$ cat src/rtl/mc_ctrl.sv
// ============================================================================
//  Module   : mc_ctrl
//  Purpose  : Multi-cycle MIPS32 main controller (FETCH/DECODE/EXEC/MEM/WB).
//  Revision : 1.0
// ============================================================================
`default_nettype none

module mc_ctrl #(
    parameter int MEM_WAIT = 0,
    parameter int CNT_W    = 4
) (
    input  logic       clk,
    input  logic       reset,
    input  logic [5:0] opcode,
    input  logic [5:0] funct,
    output logic       pc_we,
    output logic [2:0] npc_slc,
    output logic       ir_we,
    output logic       reg_we,
    output logic [1:0] regdst,
    output logic       alusrc,
    output logic [2:0] alu_op,
    output logic       ext_op,
    output logic       mem_we,
    output logic [1:0] wd_sel,
    output logic [2:0] state
);

    typedef enum logic [2:0] {
        S_FETCH  = 3'd0,
        S_DECODE = 3'd1,
        S_EXEC   = 3'd2,
        S_MEM    = 3'd3,
        S_WB     = 3'd4
    } state_t;

    localparam logic [5:0] c_OP_SPECIAL = 6'h00;
    localparam logic [5:0] c_OP_ORI     = 6'h0D;
    localparam logic [5:0] c_OP_LW      = 6'h23;
    localparam logic [5:0] c_OP_SW      = 6'h2B;
    localparam logic [5:0] c_OP_BEQ     = 6'h04;
    localparam logic [5:0] c_OP_LUI     = 6'h0F;
    localparam logic [5:0] c_OP_J       = 6'h02;
    localparam logic [5:0] c_OP_JAL     = 6'h03;
    localparam logic [5:0] c_FN_ADDU    = 6'h21;
    localparam logic [5:0] c_FN_SUBU    = 6'h23;
    localparam logic [5:0] c_FN_JR      = 6'h08;

    localparam logic [2:0] c_NPC_PC4  = 3'b000;
    localparam logic [2:0] c_NPC_BEQ  = 3'b001;
    localparam logic [2:0] c_NPC_J    = 3'b010;
    localparam logic [2:0] c_NPC_JAL  = 3'b011;
    localparam logic [2:0] c_NPC_JR   = 3'b100;

    localparam logic [CNT_W-1:0] c_MEM_LAST = CNT_W'(MEM_WAIT);

    state_t           r_state;
    state_t           w_next;
    logic [CNT_W-1:0] r_cnt;

    logic w_addu, w_subu, w_jr, w_ori, w_lw, w_sw, w_beq, w_lui, w_j, w_jal;
    logic w_exec_class, w_mem_last;
    logic       w_alusrc;
    logic [2:0] w_alu_op;
    logic       w_ext_op;

    assign w_addu = (opcode == c_OP_SPECIAL) && (funct == c_FN_ADDU);
    assign w_subu = (opcode == c_OP_SPECIAL) && (funct == c_FN_SUBU);
    assign w_jr   = (opcode == c_OP_SPECIAL) && (funct == c_FN_JR);
    assign w_ori  = (opcode == c_OP_ORI);
    assign w_lw   = (opcode == c_OP_LW);
    assign w_sw   = (opcode == c_OP_SW);
    assign w_beq  = (opcode == c_OP_BEQ);
    assign w_lui  = (opcode == c_OP_LUI);
    assign w_j    = (opcode == c_OP_J);
    assign w_jal  = (opcode == c_OP_JAL);

    assign w_exec_class = w_addu | w_subu | w_ori | w_lui | w_lw | w_sw | w_beq;
    assign w_mem_last   = (r_cnt == c_MEM_LAST);
    assign state        = r_state;

    // One ALU control set per instruction, reused in EXEC, MEM and WB so
    // operands stay stable across the whole datapath walk.
    always_comb begin
        w_alusrc = 1'b0;
        w_alu_op = 3'b000;
        w_ext_op = 1'b0;
        if (w_subu) begin
            w_alu_op = 3'b001;
        end else if (w_ori) begin
            w_alusrc = 1'b1;
            w_alu_op = 3'b010;
        end else if (w_lui) begin
            w_alusrc = 1'b1;
            w_alu_op = 3'b011;
        end else if (w_lw || w_sw) begin
            w_alusrc = 1'b1;
            w_ext_op = 1'b1;
        end else if (w_beq) begin
            w_alu_op = 3'b001;
            w_ext_op = 1'b1;
        end
    end

    always_comb begin
        w_next  = r_state;
        pc_we   = 1'b0;
        npc_slc = c_NPC_PC4;
        ir_we   = 1'b0;
        reg_we  = 1'b0;
        regdst  = 2'b00;
        alusrc  = 1'b0;
        alu_op  = 3'b000;
        ext_op  = 1'b0;
        mem_we  = 1'b0;
        wd_sel  = 2'b00;
        case (r_state)
            S_FETCH: begin
                ir_we  = 1'b1;
                w_next = S_DECODE;
            end
            S_DECODE: begin
                if (w_exec_class) begin
                    w_next = S_EXEC;
                end else begin
                    pc_we  = 1'b1;
                    w_next = S_FETCH;
                    if (w_j) begin
                        npc_slc = c_NPC_J;
                    end else if (w_jal) begin
                        npc_slc = c_NPC_JAL;
                        reg_we  = 1'b1;
                        regdst  = 2'b10;
                        wd_sel  = 2'b10;
                    end else if (w_jr) begin
                        npc_slc = c_NPC_JR;
                    end
                end
            end
            S_EXEC: begin
                alusrc = w_alusrc;
                alu_op = w_alu_op;
                ext_op = w_ext_op;
                if (w_lw || w_sw) begin
                    w_next = S_MEM;
                end else if (w_addu || w_subu || w_ori || w_lui) begin
                    w_next = S_WB;
                end else begin
                    // beq resolves here; anything else can only arrive via a
                    // corrupted IR and is retired as pc+4.
                    pc_we   = 1'b1;
                    npc_slc = w_beq ? c_NPC_BEQ : c_NPC_PC4;
                    w_next  = S_FETCH;
                end
            end
            S_MEM: begin
                alusrc = w_alusrc;
                alu_op = w_alu_op;
                ext_op = w_ext_op;
                mem_we = w_sw && (r_cnt == '0);
                if (w_mem_last) begin
                    if (w_sw) begin
                        pc_we  = 1'b1;
                        w_next = S_FETCH;
                    end else begin
                        w_next = S_WB;
                    end
                end
            end
            S_WB: begin
                alusrc = w_alusrc;
                alu_op = w_alu_op;
                ext_op = w_ext_op;
                reg_we = 1'b1;
                pc_we  = 1'b1;
                regdst = (w_addu || w_subu) ? 2'b01 : 2'b00;
                wd_sel = w_lw ? 2'b01 : 2'b00;
                w_next = S_FETCH;
            end
            default: w_next = S_FETCH;
        endcase
        if (reset) begin
            pc_we  = 1'b0;
            ir_we  = 1'b0;
            reg_we = 1'b0;
            mem_we = 1'b0;
        end
    end

    always_ff @(posedge clk) begin
        if (reset) begin
            r_state <= S_FETCH;
            r_cnt   <= '0;
        end else begin
            r_state <= w_next;
            r_cnt   <= (r_state == S_MEM && w_next == S_MEM) ? r_cnt + 1'b1 : '0;
        end
    end

endmodule

`default_nettype wire

$ cat config.mk
export PLATFORM = ihp-sg13g2
export DESIGN_NAME = mc_ctrl
export DESIGN_NICKNAME = d
export VERILOG_FILES = /design/src/rtl/mc_ctrl.sv
export SDC_FILE = /design/constraint.sdc
export NUM_CORES = 1
export LEC_CHECK = 0
export ABC_CLOCK_PERIOD_IN_PS = 850
export BUFFER_PORTS_ARGS = -buffer_cell sg13g2_buf_4
export CAP_MARGIN = 10
export CELL_PAD_IN_SITES_DETAIL_PLACEMENT = 1
export CELL_PAD_IN_SITES_GLOBAL_PLACEMENT = 2
export CORE_UTILIZATION = 24
export CTS_BUF_LIST = sg13g2_buf_4 sg13g2_buf_8
export DETAILED_ROUTE_END_ITERATION = 8
export MAX_ROUTING_LAYER = Metal4
export PLACE_DENSITY = 0.79
export SLEW_MARGIN = 0
export SYNTH_ARGS = -nofsm -noshare
export SYNTH_HDL_FRONTEND = slang
export SYNTH_SLANG_ARGS = --single-unit
export TNS_END_PERCENT = 50
$ cat constraint.sdc
create_clock -name clk -period 0.85 [get_ports clk]
set_input_delay 0.0425 -clock clk [delete_from_list [all_inputs] [get_ports clk]]
set_output_delay 0.0425 -clock clk [all_outputs]
set_load 0.01 [all_outputs]
# == After elaboration in Yosys (flattened, before gate mapping) ==
# Cells that the tools add are included.
# word_totals
regBits,7
latchBits,0
ramBits,0
romBits,0
inputBits,14
output_inout_bits,19
memories,0
# op_classes
add_sub_neg,1
multipliers,0
div_mod_pow,0
n_lt_le_gt_ge,0
eq_ne,15
n_shift,0
mux,53
n_bitwise,7
reduce_logical,14
# op_table
cell,n
$mux 1,31
$mux 3,9
$eq 6x6->1 const B,4
$eq 6x4->1 const B,3
$mux 2,7
$eq 6x2->1 const B,2
$pmux 3 s4,1
$eq 3x2->1 const B,3
$pmux 2 s2,2
$eq 6x3->1 const B,1
$logic_not 6->1,1
$or 1x1->1,6
$pmux 3 s2,1
$logic_and 1x1->1,5
$add 4x1->4 const B,1
$logic_not 4->1,1
$logic_or 1x1->1,4
$pmux 1 s4,1
$eq 3x1->1 const B,1
$eq 3x3->1 const B,1
$logic_not 3->1,1
$reduce_or 3->1,1
$pmux 1 s2,1
$reduce_or 2->1,1
$not 1->1,1

# == Depth between registers and ports, before layout ==
# Gate-level depths: netlist of run 1.
# logic_depth
word_depth,14
ltp_mapped,5

# == Worst setup path before layout of run 1 ==
# No wires, ideal clock.
# synth_timing
path_kind,reg-to-output
from,"reg r_state[0], in the netlist state[0]"
to,out wd_sel[1]
arrival_time_ps,849
required_time_ps,808
setup_slack_ps,-41
stages_incl_launch_ff,6
path_cell_list,dfrbpq_1 -> nand2b_1 -> nor3_1 -> nand4_1 -> inv_1 -> buf_1
# synth_between
elab_chain_cells,2
word_cells_on_any_way,3
classes_between,eq/ne (2); mux (1)
# synth_lines
item,line,text
start: declaration,57,state_t r_state;
start signal: assignment,195,r_state <= w_next;
$eq 3x3->1 / $eq 3x1->1 (equally long branches),117,case (r_state)
$pmux 2 s2 *,117,
end: declaration,25,"output logic [1:0] wd_sel,"
# Every way passes the cells marked *; elsewhere a longest branch is shown, timed or not.

# == Worst setup path after layout of run 1 ==
# layout_timing
from,"reg r_state[1], in the netlist state[1]"
to,out npc_slc[0]
# layout_between
elab_chain_cells,2
word_cells_on_any_way,3
classes_between,eq/ne (2); mux (1)
# layout_lines
item,line,text
$eq 3x2->1 / $eq 3x1->1 (equally long branches),117,
$pmux 3 s2 *,117,
end: declaration,17,"output logic [2:0] npc_slc,"
# Marks and branches as above.

==> flow_metrics.py, run 1 <==
metrics = {
    "outcome": {
        "violations": "negative setup slack",
        "outcome": "finished with violations",
    },
    "timing": {
        "drv_fanout": 0,
        "finalHoldViolations": 0,
        "slew_viol_final": 0,
        "fin_tns_setup_ns": -2.09,
        "setup_viol_count_final": 20,
        "max_freq_ghz": 0.977,
        "slew_headroom": 0.940,
        "period_share": 1.20,
        "rsz0062_at_grt": "true",
        "fin_ws_ns": -0.174,
        "tightest_slew_ns": 0.151,
        "worst_clock_skew_ns": 0.000141,
        "final.min_clock_period_ns": 1.02,
    },
    "routing": {
        "viasPerCell": 4.80,
        "ant_nets": 0,
        "drt-initial-drc-count": 28,
        "route.detailed.drc": 0,
        "routedWlPerCell_um": 22.6,
        "via_count": 788,
        "dr.pass1.iters": 4,
        "wl_um": 3710,
    },
    "synth": {
        "yosysTopAreaCellShare": 0.321,
        "ys.flop_type": "dfrbpq_1",
        "synth.most_common_cell": "nor2_1",
        "netlist_area_mm2": 0.00107,
        "syn-instance-count": 84,
        "yosys-mux-area-fraction": 0,
        "yosysTopAreaCell": "dfrbpq_1",
        "synth_area_per_cell_um2": 12.7,
        "synthSimpleGateAreaFrac": 0.497,
        "ys_ff_latch": 7,
        "synth_comb_area_leader": "simple AND/OR/NAND/NOR gates",
        "synth_xor_area_frac": 0.0408,
        "synthTopCellsByArea": "dfrbpq_1, nor2_1, a21oi_1",
        "synth_warnings": 1,
        "synth_compound_area_frac": 0.0986,
        "yosys.cell_types.count": 24,
        "ys_seq_area_frac": 0.321,
    },
    "hold_path": {
        "worstHoldStart": "reset",
        "hold_path_class": "in -> reg",
        "whs_endpoint": "state[0]",
        "min_path_cells": 3,
    },
    "worst_setup_path": {
        "crit_chain": "nand2b_2 -> nor3_2 -> nand4_1 -> buf_2 -> o21ai_1 -> buf_4",
        "critPathRequiredTime_ns": 0.81,
        "slowest_stage": "dfrbpq_2",
        "cp_num_buf_inv": 2,
        "cp_top_family": "simple AND/OR/NAND/NOR gates",
        "r2r-end": "r_cnt[0]",
        "cp_data_arrival_time_ns": 0.98,
        "rr_startpoint": "state[1]",
        "r2r_cells": 7,
        "setup.worst_path.end_class": "output pin",
        "start_kind": "flop",
        "r2r_setup_slack_ns": -0.10,
        "slowest_delay_ns": 0.19,
        "crit_fanout": 3,
        "crit_type": "reg -> out",
    },
    "power_and_ir_drop": {
        "clkPwrFrac": 0.256,
        "switching_share": 0.184,
        "seq_power_share": 0.550,
        "p_switching_mw": 0.152,
        "peakVddDrop_mv": 1.18,
        "power.total_mw": 0.827,
        "p_int_mw": 0.674,
        "p_comb_frac": 0.194,
        "p_per_area_mw_per_mm2": 385,
        "leakagePower_nw": 133,
    },
    "global_route": {
        "grt_pass1_wl_um": 5980,
        "grt_pass1_vias": 912,
        "grt_max_degree": 8,
        "grt_usage": 0.0719,
        "grt-ovfl-total": 0,
        "antenna_found_initial": 0,
    },
    "clock_network": {
        "cts_buffers": 3,
        "clockRootBuffer": "buf_4",
        "h-tree-depth": 1,
        "cts_sinks": 7,
        "cts_tree": "done",
        "path_clk_slew_ns": 0.03,
        "clk_latency_ns": 0.16,
        "clock_path_buffers": 2,
    },
    "floorplan": {
        "row_count": 17,
        "start_util": 0.251,
        "die-width_um": 102,
        "tap_cells": 0,
        "die-area_mm2": 0.0103,
        "core_area_mm2": 0.00426,
        "io-pin-count": 33,
        "die_height_um": 102,
    },
    "place": {
        "gp_congestion": 0.671,
        "post_dp_cell_area_mm2": 0.00178,
        "dp_slack_ns": -0.116,
        "portBuffers": 31,
        "dp_hpwl_um": 3050,
    },
    "finish": {
        "final_area_mm2": 0.00215,
        "multi_input_area_um2": 800,
        "seqCellArea_um2": 352,
        "drive_gt1_frac": 0.445,
        "final_core_util": 0.505,
        "layout.nets": 179,
        "syn2layout_area_growth_pct": 101,
        "n_fill_cell": 319,
        "antenna_cells": 0,
    },
    "job": {
        "maxCapViolCount": 0,
    },
}
sequential cells by signal, indices dropped and copies added (netlist names):
register	count
r_cnt	4
state	3
worst min-delay path, cell delays in order:
cell,delay [ns]
buf_4,0.09
nor4_2,0.04
nand2b_1,0.07
cells by family after synthesis:
logic type,after synthesis
buffers and inverters,5
flip-flops,7
XOR/XNOR,3
AND/OR/NAND/NOR,56
other,2
AO/OA/AOI/OAI,11
worst max-delay path by stage:
stage / cells past startpoint / startpoint / end
finish: 6 / state[1] / npc_slc[0]
floorplan: 5 / state[0] / wd_sel[1]
global placement: 8 / opcode[2] / pc_we
CTS: 6 / state[1] / npc_slc[0]
detailed placement: 8 / opcode[2] / pc_we
global route: 6 / state[1] / npc_slc[0]
power groups by stage:
stage	Clock [mW]	Sequential, mW	Combinational, mW
6_report	0.211	0.455	0.160
4_1_cts	0.213	0.454	0.144
3_3_place_gp	0	0.456	0.127
2_1_floorplan	0	0.459	0.0423
5_1_grt	0.226	0.455	0.175
3_5_place_dp	0	0.456	0.131
area by class of cell:
class                           count  area share
Inverter                            3      0.0160
Timing Repair Buffer               72       0.398
Clock buffer                        3      0.0203
Sequential cell                     7       0.164
Clock inverter                      1     0.00253
Multi-Input combinational cell     70       0.372
Tie cell                            8      0.0270
metrics by stage:
step / std cells / hold WS, ns
final: 164 / 0.124
after global routing: 164 / 0.145
after CTS: 159 / 0.120
after detailed placement: 148 / 0.269
after global placement: 148 / 0.267
after floorplan: 90 / 0.120
repair_timing:
item / 4_1_cts / 5_1_grt
hold buffers: 0 / 0
resized for setup: 21 / 21
gates cloned: 0 / 0
setup endpoints to repair: 22 / 22
setup buffers: 7 / 5
pin swaps: 10 / 6
placed cells by master (no fill, tap or decap), drive strengths merged:
| cell type | instances |
|---|---|
| xnor2 | 1 |
| nand3b | 4 |
| and3 | 1 |
| or4 | 1 |
| tiehi | 7 |
| and2 | 1 |
| nand4 | 2 |
| o21ai | 3 |
| nor2b | 6 |
| xor2 | 2 |
| nor3 | 7 |
| nand3 | 1 |
| dfrbpq | 7 |
| or2 | 7 |
| nor4 | 5 |
| a21oi | 7 |
| inv | 4 |
| nand2b | 7 |
| tielo | 1 |
| buf | 75 |
| nand2 | 4 |
| a221oi | 1 |
| nor2 | 10 |
per-layer routing:
layer | GRT usage | vias to the layer above | routed length [µm] | part of all wire
Metal1 | - | 448 | - | -
Metal4 | 0 | 0 | 31 | 0.0083
Metal2 | 0.141 | 334 | 2240 | 0.60
Metal5 | - | - | 0 | 0
Metal3 | 0.0740 | 6 | 1440 | 0.39
Power figures use the tool's default switching activity.
==> run 2: changes to the inputs <==
--- a/config.mk
+++ b/config.mk
@@ -8,13 +8,14 @@
 export ABC_CLOCK_PERIOD_IN_PS = 850
 export BUFFER_PORTS_ARGS = -buffer_cell sg13g2_buf_4
 export CAP_MARGIN = 10
-export CELL_PAD_IN_SITES_DETAIL_PLACEMENT = 1
-export CELL_PAD_IN_SITES_GLOBAL_PLACEMENT = 2
-export CORE_UTILIZATION = 24
+export CORE_AREA = 18 18 81 84
 export CTS_BUF_LIST = sg13g2_buf_4 sg13g2_buf_8
 export DETAILED_ROUTE_END_ITERATION = 8
+export DIE_AREA = 0 0 99 102
+export GPL_ROUTABILITY_DRIVEN = 0
+export GPL_TIMING_DRIVEN = 0
 export MAX_ROUTING_LAYER = Metal4
-export PLACE_DENSITY = 0.79
+export PLACE_DENSITY = 0.54
 export SLEW_MARGIN = 0
 export SYNTH_ARGS = -nofsm -noshare
 export SYNTH_HDL_FRONTEND = slang
==> run 2 against run 1 <==
Effect of this change: the flow still finishes with violations (negative setup slack); via count is 2.9% lower; first-iteration DRC count rose by 71%; clock skew rose by 0.0027 ns; cell area decreased by 9.7%; critical path depth is the same; critical path type unchanged; largest power group unchanged; highest routed layer unchanged.
==> flow_metrics.py, run 2 (synthesized netlist as in run 1, its figures left out) <==
metrics = {
    "place": {
        "dp_cells": 121,
        "dp_hpwl_um": 2440,
        "dp_slack_ns": -0.262,
        "portBuffers": 31,
        "post_dp_cell_area_mm2": 0.00157,
    },
    "routing": {
        "drt-initial-drc-count": 48,
        "metal2_length_um": 1750,
        "dr.pass1.iters": 4,
        "via_count": 765,
        "ant_nets": 0,
        "route.detailed.drc": 0,
        "routedWlPerCell_um": 22.5,
        "wl_um": 3330,
        "viasPerCell": 5.17,
        "routed-wl-metal3_um": 1540,
        "wl_metal4_um": 49,
    },
    "worst_setup_path": {
        "critPathRequiredTime_ns": 0.81,
        "setup.worst_path.end_class": "output pin",
        "crit_chain": "nand2b_2 -> nor3_2 -> buf_1 -> nand2_2 -> nor4_2 -> buf_4",
        "slowest_stage": "dfrbpq_2",
        "cp_top_family": "simple AND/OR/NAND/NOR gates",
        "crit_type": "reg -> out",
        "crit_fanout": 5,
        "cp_num_buf_inv": 2,
        "start_kind": "flop",
        "cp_data_arrival_time_ns": 1.05,
        "slowest_delay_ns": 0.20,
    },
    "finish": {
        "syn2layout_area_growth_pct": 81.8,
        "n_fill_cell": 256,
        "final_common_cell": "buf_4",
        "drive_gt1_frac": 0.419,
        "antenna_cells": 0,
        "layout.nets": 163,
        "top_register": "r_cnt",
        "largest_reg_flops": 4,
        "final_area_mm2": 0.00194,
        "instances_no_fill": 148,
        "final_cell_mix": "buf_4, buf_1, nor2_1",
    },
    "power_and_ir_drop": {
        "leakagePower_nw": 142,
        "peakVddDrop_mv": 1.92,
        "power.total_mw": 0.799,
        "p_per_area_mw_per_mm2": 412,
    },
    "outcome": {
        "outcome": "finished with violations",
        "violations": "negative setup slack",
    },
    "clock_network": {
        "clockRootBuffer": "buf_4",
        "path_clk_slew_ns": 0.03,
        "clk_latency_ns": 0.16,
        "cts_tree": "done",
        "clock_path_buffers": 2,
        "cts_hold_buf": 0,
        "cts_buffers": 3,
        "h-tree-depth": 1,
        "cts_sinks": 7,
    },
    "global_route": {
        "grt_use_metal2": 0.118,
        "grt_pass1_vias": 807,
        "grt-ovfl-total": 0,
        "use_metal3": 0.0751,
        "grt_max_degree": 7,
        "busiest_layer": "Metal2",
        "grt_usage": 0.0654,
        "grt_util_metal4": 0,
        "antenna_found_initial": 0,
        "grt_pass1_wl_um": 5210,
    },
    "timing": {
        "slew_viol_final": 0,
        "finalHoldViolations": 0,
        "tightest_slew_ns": 0.191,
        "rsz0062_at_grt": "true",
        "slew_headroom": 0.924,
        "period_share": 1.28,
        "setup_viol_count_final": 20,
        "final.min_clock_period_ns": 1.09,
        "fin_ws_ns": -0.239,
        "drv_fanout": 0,
        "worst_clock_skew_ns": 0.00284,
        "max_freq_ghz": 0.919,
        "holdWs_ns": 0.148,
    },
    "floorplan": {
        "die_height_um": 102,
        "die-area_mm2": 0.0101,
        "start_util": 0.266,
        "die-width_um": 99,
        "tap_cells": 0,
        "row_count": 17,
        "io-pin-count": 33,
        "core_area_mm2": 0.00401,
    },
    "job": {
        "maxCapViolCount": 0,
    },
    "hold_path": {
        "hold_path_class": "in -> reg",
    },
}
## run 2: worst paths after layout
check,start,to,slack [ns],cells after the start
setup reg to reg,state[1],r_cnt[0],-0.11,7
setup / recovery,state[1],npc_slc[2],-0.24,6
hold / removal,reset,state[1],0.15,4
hold reg to reg,r_cnt[0],r_cnt[0],0.33,1
## run 2: cell type report
type                            instances  area, µm²  share of cell area
Clock inverter                          1       5.44             0.00281
Sequential cell                         7        352               0.181
Tie cell                                8       58.1              0.0299
Multi-Input combinational cell         70        773               0.399
Timing Repair Buffer                   54        673               0.347
Buffer                                  2       16.3             0.00842
Clock buffer                            3       43.5              0.0225
Inverter                                3       18.1             0.00935
## run 2: what timing repair did
item                       in CTS  in global routing
resized for setup              17                 12
setup endpoints to repair      21                 22
gates cloned                    0                  0
pin swaps                       9                 11
setup buffers                  23                  4
## run 2: per-stage QoR
step / TNS (ns) / utilization
2_1_floorplan: -0.0210 / -
3_3_place_gp: -2.49 / 0.392
3_5_place_dp: -2.44 / 0.392
4_1_cts: -2.37 / 0.469
5_1_grt: -4.69 / 0.484
6_report: -3.16 / 0.484
## run 2: worst register-to-register path, delay by kind of cell, from the launching register on
kind,cells,stage delay [ns]
buffers and inverters,3,0.26
AND/OR/NAND/NOR,4,0.38
flip-flops,1,0.21
## run 2: power breakdown
group | switching, mW | internal [mW] | total [mW]
clock network | 0.0748 | 0.132 | 0.207
registers | 0.00434 | 0.452 | 0.457
logic | 0.0608 | 0.0747 | 0.135
total | 0.140 | 0.659 | 0.799
## run 2: layer usage
| layer | vias up | share of wire |
|---|---|---|
| Metal2 | 342 | 0.52 |
| Metal1 | 418 | - |
| Metal3 | 5 | 0.46 |
| Metal4 | 0 | 0.015 |
| Metal5 | - | 0 |
==> run 3: changes to the inputs <==
--- a/config.mk
+++ b/config.mk
@@ -5,7 +5,7 @@
 export SDC_FILE = /design/constraint.sdc
 export NUM_CORES = 1
 export LEC_CHECK = 0
-export ABC_CLOCK_PERIOD_IN_PS = 850
+export ABC_CLOCK_PERIOD_IN_PS = 1170
 export BUFFER_PORTS_ARGS = -buffer_cell sg13g2_buf_4
 export CAP_MARGIN = 10
 export CORE_AREA = 18 18 81 84
@@ -15,7 +15,7 @@
 export GPL_ROUTABILITY_DRIVEN = 0
 export GPL_TIMING_DRIVEN = 0
 export MAX_ROUTING_LAYER = Metal4
-export PLACE_DENSITY = 0.54
+export PLACE_DENSITY = 0.53
 export SLEW_MARGIN = 0
 export SYNTH_ARGS = -nofsm -noshare
 export SYNTH_HDL_FRONTEND = slang
==> constraint.sdc (replaced) <==
create_clock -name clk -period 1.17 [get_ports clk]
set_input_delay 0.0585 -clock clk [delete_from_list [all_inputs] [get_ports clk]]
set_output_delay 0.0585 -clock clk [all_outputs]
set_load 0.01 [all_outputs]
==> run 3 against run 2 <==
Effect of this change: the flow now finishes without violations; sequential share of layout area increased by 2.0 points; critical path depth unchanged; sequential power fell by 27%; setup slack improved by 0.30 ns; clock skew is essentially flat; via count shrank 9.2%; register-to-register slack better by 0.40 ns; power decreased by 29%; flip-flop and latch count unchanged; critical path type unchanged; critical endpoint is now wd_sel[1]; largest power group unchanged.
==> flow_metrics.py, run 3 (synthesized netlist as in run 1, its figures left out) <==
metrics = {
    "worst_setup_path": {
        "crit_fanout": 6,
        "r2r_setup_slack_ns": 0.29,
        "start_kind": "flop",
        "setup.worst_path.end_class": "output pin",
        "critPathRequiredTime_ns": 1.11,
        "crit_type": "reg -> out",
        "cp_data_arrival_time_ns": 1.05,
    },
    "timing": {
        "holdWs_ns": 0.146,
        "finalHoldViolations": 0,
        "slew_headroom": 0.921,
        "drv_fanout": 0,
        "rsz0062_at_grt": "true",
        "worst_clock_skew_ns": 0.00289,
        "max_freq_ghz": 0.902,
        "setup_viol_count_final": 0,
        "final.min_clock_period_ns": 1.11,
        "fin_tns_setup_ns": 0,
        "period_share": 0.947,
        "fin_ws_ns": 0.0619,
        "tightest_slew_ns": 0.197,
        "slew_viol_final": 0,
    },
    "floorplan": {
        "io-pin-count": 33,
        "die_height_um": 102,
        "die-area_mm2": 0.0101,
        "die-width_um": 99,
        "tap_cells": 0,
        "core_area_mm2": 0.00401,
        "row_count": 17,
        "start_util": 0.266,
    },
    "finish": {
        "final_cell_mix": "buf_4, buf_1, nor2_1",
        "syn2layout_area_growth_pct": 62.1,
        "final_core_util": 0.431,
        "final_common_cell": "buf_4",
        "top_register": "r_cnt",
        "antenna_cells": 0,
        "layout.nets": 150,
        "n_fill_cell": 265,
        "drive_gt1_frac": 0.319,
        "largest_reg_flops": 4,
    },
    "global_route": {
        "antenna_found_initial": 0,
        "grt-ovfl-total": 0,
        "grt_util_metal4": 0,
        "grt_max_degree": 9,
        "busiest_layer": "Metal2",
        "grt_usage": 0.0592,
        "grt_pass1_vias": 715,
        "use_metal3": 0.0721,
        "grt_use_metal2": 0.102,
        "grt_pass1_wl_um": 4640,
    },
    "hold_path": {
        "hold_path_class": "in -> reg",
    },
    "routing": {
        "dr.pass1.iters": 4,
        "drt-initial-drc-count": 28,
        "ant_nets": 0,
        "wl_um": 2870,
        "viasPerCell": 5.15,
        "via_count": 695,
        "routedWlPerCell_um": 21.3,
        "route.detailed.drc": 0,
    },
    "place": {
        "portBuffers": 31,
        "dp_slack_ns": 0.0302,
        "dp_hpwl_um": 2430,
    },
    "clock_network": {
        "h-tree-depth": 1,
        "clock_path_buffers": 2,
        "path_clk_slew_ns": 0.03,
        "cts_hold_buf": 0,
        "clk_latency_ns": 0.16,
        "cts_buffers": 3,
        "cts_tree": "done",
        "clockRootBuffer": "buf_4",
        "cts_sinks": 7,
    },
    "job": {
        "maxCapViolCount": 0,
    },
    "power_and_ir_drop": {
        "leakagePower_nw": 153,
        "peakVddDrop_mv": 0.444,
        "p_per_area_mw_per_mm2": 328,
        "power.total_mw": 0.567,
    },
    "outcome": {
        "outcome": "finished, final reports clean",
    },
}
[run 3: cell count changes in the layout (fill, tap and decap cells not counted), moves of 3 or more]
| cell | delta |
|---|---|
| buf_1 | -7 |
| nor3_1 | +3 |
| buf_4 | +4 |
| buf_2 | -6 |
| nor3_2 | -3 |
| buf_8 | -4 |
[run 3: final timing paths]
check        startpoint   endpoint  depth (start not counted)
max            state[1]  wd_sel[1]                          6
min               reset   state[0]                          3
min reg2reg    r_cnt[0]   r_cnt[0]                          1
max reg2reg    state[2]   r_cnt[0]                          4
[run 3: metrics by stage]
step,std cells,area [µm²]
finish,135,1730
global route,135,1730
CTS,127,1650
detailed placement,121,1560
global placement,121,1560
floorplan,90,1110
[run 3: final cells by class]
cell class              instances  area (µm²)  share of cell area
multi-input cells              70         709               0.410
flip-flops and latches          7         348               0.201
clock inverters                 1        5.44             0.00315
plain buffers                   2        16.3             0.00944
clock buffers                   3        43.5              0.0252
repair buffers                 41         532               0.307
inverters                       3        16.3             0.00944
tie cells                       8        58.1              0.0336
[run 3: critical path, stage by stage (launching register included)]
cell	delay [ns]
dfrbpq_2	0.21
nand2b_1	0.11
nor3_2	0.13
nand4_1	0.20
inv_1	0.08
buf_2	0.09
buf_8	0.07
[run 3: where the power goes]
part,internal (mW),switching [mW]
clock network,0.0961,0.0555
registers,0.328,0.00355
logic,0.0470,0.0360
[run 3: timing repair]
action | in CTS | in global routing
gates resized for setup | 5 | 4
pin swaps | 2 | 4
setup endpoints to repair | 11 | 11
setup buffers | 2 | 8
[run 3: metal layers]
layer	vias to the layer above	share of wire	wire, µm
Metal1	389	-	-
Metal2	300	0.51	1450
Metal5	-	0	0
Metal4	0	0.0080	23
Metal3	6	0.49	1400
